<file path="src/rtl/pipeline_debug_ctrl.sv">
// Purpose: command sequencer that loads instruction memory and gates the pipeline enable (UART byte commands L/C/S).
// Latency: command byte -> o_pipe_reset 1 cycle; 4th load byte -> o_imem_we 1 cycle; i_halt -> o_enable low 1 cycle.
// Backpressure: none; one byte per i_rx_valid strobe is always accepted. Optional macro CYCLE_COUNT_EN adds the cycle counter.
module pipeline_debug_ctrl #(
   parameter int          ADDR_W    = 8,
   parameter logic [31:0] HALT_WORD = 32'hFFFF_FFFF,
   parameter logic [7:0]  CMD_LOAD  = 8'h4C,
   parameter logic [7:0]  CMD_RUN   = 8'h43,
   parameter logic [7:0]  CMD_STEP  = 8'h53
) (
   input  logic              i_clk,
   input  logic              i_reset,
   input  logic [7:0]        i_rx_data,
   input  logic              i_rx_valid,
   input  logic              i_halt,
   output logic              o_enable,
   output logic              o_pipe_reset,
   output logic              o_imem_we,
   output logic [ADDR_W-1:0] o_imem_addr,
   output logic [31:0]       o_imem_data,
   output logic              o_loaded,
   output logic              o_load_err,
   output logic              o_done,
   output logic [31:0]       o_cycle_count
);

   typedef enum logic [2:0] {
      IDLE,
      LOAD,
      RUN,
      STEP,
      DONE
   } state_t;

   localparam logic [ADDR_W-1:0] ADDR_MAX = '1;

   state_t      state;
   logic [1:0]  byte_cnt;
   logic [23:0] word_lo;
   logic [31:0] full_word;

   // The 4th byte completes the word combinationally so it can be written one cycle later.
   assign full_word = {i_rx_data, word_lo};

   // Main sequencer: state, load assembly and all control outputs are registered here.
   always_ff @(posedge i_clk or posedge i_reset) begin
      if (i_reset) begin
         state        <= IDLE;
         byte_cnt     <= 2'd0;
         word_lo      <= 24'd0;
         o_enable     <= 1'b0;
         o_pipe_reset <= 1'b0;
         o_imem_we    <= 1'b0;
         o_imem_addr  <= '0;
         o_imem_data  <= 32'd0;
         o_loaded     <= 1'b0;
         o_load_err   <= 1'b0;
         o_done       <= 1'b0;
      end else begin
         o_imem_we    <= 1'b0;
         o_pipe_reset <= 1'b0;
         o_enable     <= 1'b0;
         case (state)
            IDLE: begin
               if (i_rx_valid) begin
                  if (i_rx_data == CMD_LOAD) begin
                     state       <= LOAD;
                     o_imem_addr <= '0;
                     byte_cnt    <= 2'd0;
                     o_loaded    <= 1'b0;
                     o_load_err  <= 1'b0;
                  end else if (o_loaded && (i_rx_data == CMD_RUN)) begin
                     o_pipe_reset <= 1'b1;
                     state        <= RUN;
                  end else if (o_loaded && (i_rx_data == CMD_STEP)) begin
                     o_pipe_reset <= 1'b1;
                     state        <= STEP;
                  end
               end
            end

            LOAD: begin
               // Address advances only after a write that kept us loading, so it never wraps.
               if (o_imem_we) begin
                  o_imem_addr <= o_imem_addr + 1'b1;
               end
               if (i_rx_valid) begin
                  byte_cnt <= byte_cnt + 1'b1;
                  case (byte_cnt)
                     2'd0: word_lo[7:0]   <= i_rx_data;
                     2'd1: word_lo[15:8]  <= i_rx_data;
                     2'd2: word_lo[23:16] <= i_rx_data;
                     default: begin
                        o_imem_we   <= 1'b1;
                        o_imem_data <= full_word;
                        if (full_word == HALT_WORD) begin
                           o_loaded <= 1'b1;
                           state    <= IDLE;
                        end else if (o_imem_addr == ADDR_MAX) begin
                           o_load_err <= 1'b1;
                           o_loaded   <= 1'b0;
                           state      <= IDLE;
                        end
                     end
                  endcase
               end
            end

            RUN: begin
               // During the pipe reset cycle the pipeline may still report the previous halt; ignore it.
               if (i_halt && !o_pipe_reset) begin
                  o_done <= 1'b1;
                  state  <= DONE;
               end else begin
                  o_enable <= 1'b1;
               end
            end

            STEP: begin
               // Halt takes priority over a step strobe arriving in the same cycle.
               if (i_halt && !o_pipe_reset) begin
                  o_done <= 1'b1;
                  state  <= DONE;
               end else if (i_rx_valid) begin
                  if (i_rx_data == CMD_STEP) begin
                     o_enable <= 1'b1;
                  end else if (i_rx_data == CMD_RUN) begin
                     o_enable <= 1'b1;
                     state    <= RUN;
                  end
               end
            end

            DONE: begin
               if (i_rx_valid) begin
                  if (i_rx_data == CMD_LOAD) begin
                     o_done      <= 1'b0;
                     state       <= LOAD;
                     o_imem_addr <= '0;
                     byte_cnt    <= 2'd0;
                     o_loaded    <= 1'b0;
                     o_load_err  <= 1'b0;
                  end else if (i_rx_data == CMD_RUN) begin
                     o_done       <= 1'b0;
                     o_pipe_reset <= 1'b1;
                     state        <= RUN;
                  end else if (i_rx_data == CMD_STEP) begin
                     o_done       <= 1'b0;
                     o_pipe_reset <= 1'b1;
                     state        <= STEP;
                  end
               end
            end

            default: begin
               state <= IDLE;
            end
         endcase
      end
   end

`ifdef CYCLE_COUNT_EN
   logic [31:0] cycle_cnt;

   // Counts enabled cycles; restarts with each pipeline reset and saturates at all ones.
   always_ff @(posedge i_clk or posedge i_reset) begin
      if (i_reset) begin
         cycle_cnt <= 32'd0;
      end else if (o_pipe_reset) begin
         cycle_cnt <= 32'd0;
      end else if (o_enable && (cycle_cnt != 32'hFFFF_FFFF)) begin
         cycle_cnt <= cycle_cnt + 32'd1;
      end
   end

   assign o_cycle_count = cycle_cnt;
`else
   assign o_cycle_count = 32'd0;
`endif

endmodule

</file>
<file path="config.mk">
export PLATFORM = asap7
export DESIGN_NAME = pipeline_debug_ctrl
export DESIGN_NICKNAME = d
export VERILOG_FILES = /design/src/rtl/pipeline_debug_ctrl.sv
export SDC_FILE = /design/constraint.sdc
export NUM_CORES = 1
export LEC_CHECK = 0
export BUFFER_PORTS_ARGS = -buffer_cell BUFx4_ASAP7_75t_R
export CORE_MARGIN = 1
export CORE_UTILIZATION = 56
export CORNER = TC
export DETAILED_ROUTE_END_ITERATION = 7
export PLACE_DENSITY = 0.87
export SKIP_CTS_REPAIR_TIMING = 1
export SLEW_MARGIN = 20
export SYNTH_ARGS = -nofsm -noshare
export SYNTH_HDL_FRONTEND = slang
export SYNTH_SLANG_ARGS = --single-unit
</file>
<file path="constraint.sdc">
# times in ps, capacitances in fF
create_clock -name i_clk -period 401 [get_ports i_clk]
set_input_delay 20.05 -clock i_clk [delete_from_list [all_inputs] [get_ports i_clk]]
set_output_delay 20.05 -clock i_clk [all_outputs]
set_load 3 [all_outputs]
</file>
==> results.json, run 1 <==
{
  "status": "completed",
  "grt_setup_unrepaired": "no",
  "path_clk_slew_ps": 40,
  "path_max_fanout": 53,
  "cts_num_sinks": 75,
  "final_cells": 633,
  "syn2layout_area_growth_pct": 20.81,
  "seq_area_um2": 28.43,
  "crit_arrival_ps": 381,
  "critPathKind": "register to register",
  "ios": 90,
  "grt_usage": 0.08947,
  "first_iter_violations": 115,
  "multi_input_area_um2": 21.87,
  "cts_root_buffer": "BUFx2",
  "initial_core_util": 0.5664,
  "ys_seq_elements": 75,
  "drive_gt1_frac": 0.3309,
  "nFillCells": 560,
  "dieArea_um2": 145.8,
  "async_reset_ff_frac": 1.000,
  "place_inst": 597,
  "wirelength_mm": 1.098,
  "setup_tns_ps": 0,
  "grt_max_degree": 54,
  "hold_class": "primary input to asynchronous set/reset pin",
  "peakVddDrop_mv": 5.475,
  "tightest_slew_ps": 154.4,
  "firstDrtPassIters": 4,
  "avgSynthCellArea_um2": 0.1400,
  "worst_setup_path_end_kind": "register",
  "cts_htree_levels": 3,
  "layout_common_cells": "DFFASRHQNx1 (75), TIEHIx1 (75), OA21x2 (63), NAND2x1 (59)",
  "worstPathRequired_ps": 449,
  "syn_area_um2": 56.83,
  "synth_warnings": 1,
  "synth_cell_types": 33,
  "max_slew_margin": 0.5176,
  "hold_violations": 0,
  "synthCells": 406,
  "p_leak_nw": 49.44,
  "cts_buffers": 9,
  "finalNetCount": 566,
  "cp-start-kind": "register",
  "grt_overflow_total": 0,
  "cts_tree": "done",
  "antenna_left": 0,
  "drv_slew": 0,
  "power.density_mw_per_mm2": 13580,
  "synth_ff_type": "DFFASRHQNx1",
  "place_area_um2": 65.97,
  "diodes": 0,
  "clock_path_buffers": 2,
  "hpwl_um": 797.3,
  "finalSetupViolations": 0,
  "drc_errors": 0,
  "via_per_inst": 6.370,
  "vias": 4032,
  "clock_latency_ps": 67,
  "core_um2": 100.3,
  "drv_cap": 0,
  "finalCriticalPeriod_ps": 333.0,
  "fin_skew_ps": 6.968,
  "grt_pass1_vias": 3580,
  "die_w_um": 12.07,
  "design_area_um2": 68.66,
  "io_buffer_count": 57,
  "finalCritPeriodShare": 0.8305,
  "die_h_um": 12.07,
  "max_freq_mhz": 3003,
  "rows": 37,
  "ys_seq_area_frac": 0.5003,
  "grt_pass1_wl_mm": 1.702,
  "final_util": 0.6842,
  "r2r_cells": 5,
  "wl_per_cell_um": 1.735,
  "finalWeightedCongestion": 0.5582
}
## power breakdown
| part | internal, mW | total, mW | switching [mW] |
|---|---|---|---|
| Sequential | 0.337 | 0.406 | 0.0691 |
| Clock | 0.0320 | 0.113 | 0.0809 |
| Combinational | 0.218 | 0.413 | 0.195 |
## sequential cells by signal, summed over array words and instances, names as in the netlist
register and cells:
byte_cnt 2, o_done 1, o_enable 1, o_imem_addr 8
o_imem_data 32, o_imem_we 1, o_load_err 1, o_loaded 1
o_pipe_reset 1, state 3, word_lo 24
## worst paths after layout
| check | end | start | slack (ps) |
|---|---|---|---|
| max | o_imem_data[23] | byte_cnt[0] | 68 |
| min reg2reg | o_done | o_done | 58 |
| min | o_imem_data[12] | i_reset | 8 |
| max in group asynchronous | o_loaded | i_reset | 265 |
| max reg2reg | o_imem_data[23] | byte_cnt[0] | 68 |
| min in group i_clk | byte_cnt[0] | i_rx_valid | 13 |
## routing by layer
metal / up-vias / GRT usage / routed length [um] / part of all wire
M1: 1471 / - / - / -
M2: 2159 / 0.1980 / 357 / 0.33
M3: 334 / 0.1775 / 554 / 0.50
M4: 68 / 0.02270 / 120 / 0.11
M5: 0 / 0.04472 / 65 / 0.059
M6: 0 / 0 / 0 / 0
M7: - / 0 / 0 / 0
## cells in the mapped netlist (3+ instances only)
cell / count / area share
DFFASRHQNx1: 75 / 0.50
OA21x2: 63 / 0.11
INVx1: 59 / 0.045
NAND2x1: 59 / 0.091
BUFx2: 37 / 0.047
OR3x1: 23 / 0.035
AO21x1: 12 / 0.018
BUFx3: 10 / 0.015
NOR2x1: 9 / 0.014
OR4x1: 7 / 0.013
AND2x2: 6 / 0.0092
OAI21x1: 6 / 0.012
OR2x2: 6 / 0.0092
AND3x1: 4 / 0.0062
AND4x1: 3 / 0.0054
AO32x1: 3 / 0.0062
AOI21x1: 3 / 0.0062
OR5x1: 3 / 0.0062
## worst max-delay path, stage by stage, from the launching register on
cell and delay (ps):
DFFASRHQNx1 88, OR3x1 66, OR2x2 41, INVx2 16
BUFx6f 38, OA21x2 39
## kinds of logic after synthesis
family / after synthesis / share of synthesized area
flip-flops: 75 / 0.5003
AND/OR/NAND/NOR: 127 / 0.2065
buffers and inverters: 108 / 0.1134
other: 2 / 0.001539
AO/OA/AOI/OAI: 93 / 0.1755
XOR/XNOR: 1 / 0.002822
## per-stage QoR
step	total power [mW]	hold WS [ps]	setup slack (ps)
final	0.9322	7.825	67.97
after global routing	0.9621	6.631	61.04
after CTS	0.9296	-28.20	75.21
after detailed placement	0.8227	51.76	83.18
after global placement	0.8133	51.25	89.13
after floorplan	0.7159	30.72	95.07
## layout make-up
| class | instances | share of cell area |
|---|---|---|
| tie | 107 | 0.06817 |
| inverter | 59 | 0.03801 |
| sequential | 75 | 0.4141 |
| tap | 74 | 0.03143 |
| clock inverter | 6 | 0.007220 |
| clock buffer | 10 | 0.01062 |
| timing repair buffer | 81 | 0.1119 |
| multi-input combinational | 221 | 0.3185 |
(Power assumes the default switching activity.)
==> run 2: changes to the inputs <==
==> constraint.sdc (replaced) <==
# times in ps, capacitances in fF
create_clock -name i_clk -period 310 [get_ports i_clk]
set_input_delay 15.5 -clock i_clk [delete_from_list [all_inputs] [get_ports i_clk]]
set_output_delay 15.5 -clock i_clk [all_outputs]
set_load 3 [all_outputs]
==> results.json, run 2 (same netlist as run 1, synthesis figures left out) <==
{
  "status": "finished, violations left",
  "failed_checks": "hold timing",
  "cts_num_sinks": 75,
  "fin_skew_ps": 6.324,
  "cts_buffers": 9,
  "cts_tree": "done",
  "largest-register": "o_imem_data",
  "wl_per_cell_um": 1.728,
  "r2r_end": "o_imem_data[15]",
  "path_clk_slew_ps": 39,
  "gr-max-usage-layer": "M2",
  "clock_path_buffers": 2,
  "die_w_um": 12.07,
  "hpwl_um": 818.8,
  "die_h_um": 12.07,
  "r2r-start": "state[2]",
  "rows": 37,
  "setup_tns_ps": 0,
  "critPathKind": "register to register",
  "firstDrtPassIters": 4,
  "wirelength_mm": 1.125,
  "antenna_left": 0,
  "m4_usage": 0.02675,
  "hold_violations": 1,
  "max_slew_margin": 0.5412,
  "cts_root_buffer": "BUFx2",
  "peakVddDrop_mv": 6.804,
  "cp-start-kind": "register",
  "r2r_cells": 6,
  "worst_setup_path_end_kind": "register",
  "multi_input_area_um2": 21.87,
  "grtUsagem3": 0.1887,
  "dieArea_um2": 145.8,
  "finalWeightedCongestion": 0.5686,
  "via_per_inst": 6.333,
  "path_max_fanout": 34,
  "critPathLaunch": "state[2]",
  "finalCritPeriodShare": 0.9784,
  "tightest_slew_ps": 146.8,
  "power.density_mw_per_mm2": 18010,
  "io_buffer_count": 57,
  "core_um2": 100.3,
  "vias": 4123,
  "nFillCells": 520,
  "syn2layout_area_growth_pct": 24.35,
  "cts_htree_levels": 3,
  "grt_use_m2": 0.1923,
  "clock_latency_ps": 65,
  "finalCriticalPeriod_ps": 303.3,
  "ios": 90,
  "seq_area_um2": 28.43,
  "diodes": 0,
  "largest_reg_flops": 32,
  "grt_overflow_total": 0,
  "p_leak_nw": 53.13,
  "initial_core_util": 0.5664,
  "hold_class": "primary input to asynchronous set/reset pin",
  "grt_setup_unrepaired": "no",
  "reg_top3": "o_imem_data x32, word_lo x24, o_imem_addr x8",
  "worstPathRequired_ps": 358,
  "place_inst": 617,
  "drc_errors": 0,
  "finalNetCount": 584,
  "layout_common_cells": "DFFASRHQNx1 (75), TIEHIx1 (75), OA21x2 (63), NAND2x1 (59)",
  "cp-endpoint": "o_imem_data[15]",
  "drv_cap": 0,
  "final_cells": 651,
  "crit_arrival_ps": 351,
  "first_iter_violations": 116,
  "grt_max_degree": 76,
  "drive_gt1_frac": 0.3518,
  "finalSetupViolations": 0,
  "grt_pass1_wl_mm": 1.726,
  "grt_usage": 0.09023,
  "grt_pass1_vias": 3703,
  "max_freq_mhz": 3297,
  "holdWs_ps": -2.827,
  "rrSetupSlack_ps": 7,
  "drv_slew": 0
}
[run 2: how the worst min path moves through the flow]
stage               cells after the start               to         start  slack (ps)
floorplan                               1       word_lo[0]  i_rx_data[0]          26
global route                            4         o_enable        i_halt         0.2
finish                                  4  o_imem_data[10]       i_reset          -3
global placement                        2       word_lo[7]  i_rx_data[7]          56
detailed placement                      2       word_lo[7]  i_rx_data[7]          56
CTS                                     2       word_lo[5]  i_rx_data[5]         -22
[run 2: critical path, stage by stage (launching register included)]
cell	delay, ps
DFFASRHQNx1	91
INVx1	32
OR3x1	37
OR2x2	29
INVx2	19
BUFx6f	38
OA21x2	32
[run 2: power breakdown]
| part | leakage, nW | switching [mW] | total [mW] | internal [mW] |
|---|---|---|---|---|
| combinational | 37.4 | 0.283 | 0.594 | 0.311 |
| clock | 1.83 | 0.0983 | 0.175 | 0.0765 |
| sequential | 13.9 | 0.0686 | 0.505 | 0.436 |
| total | 53.1 | 0.450 | 1.27 | 0.823 |
[run 2: per-stage QoR]
stage	power (mW)	instance area (um2)	setup slack (ps)	util
4_1_cts	1.268	69.36	11.66	0.6912
3_3_place_gp	1.090	67.78	24.18	0.6755
2_1_floorplan	0.9261	61.43	4.066	-
5_1_grt	1.311	70.67	0.1241	0.7043
6_report	1.273	70.67	6.699	0.7043
3_5_place_dp	1.100	67.78	17.73	0.6755
[run 2: per-layer routing]
layer	up-vias	wire length, um
M1	1507	-
M2	2203	349
M3	341	584
M4	72	129
M5	0	62
M6	0	0
M7	-	0
[run 2: layout make-up]
cell class | instances | share of cell area
tie | 107 | 0.06623
timing repair buffer | 99 | 0.1322
clock buffer | 14 | 0.01960
tap | 74 | 0.03053
multi-input combinational | 221 | 0.3095
sequential | 75 | 0.4023
inverter | 59 | 0.03693
clock inverter | 2 | 0.002682
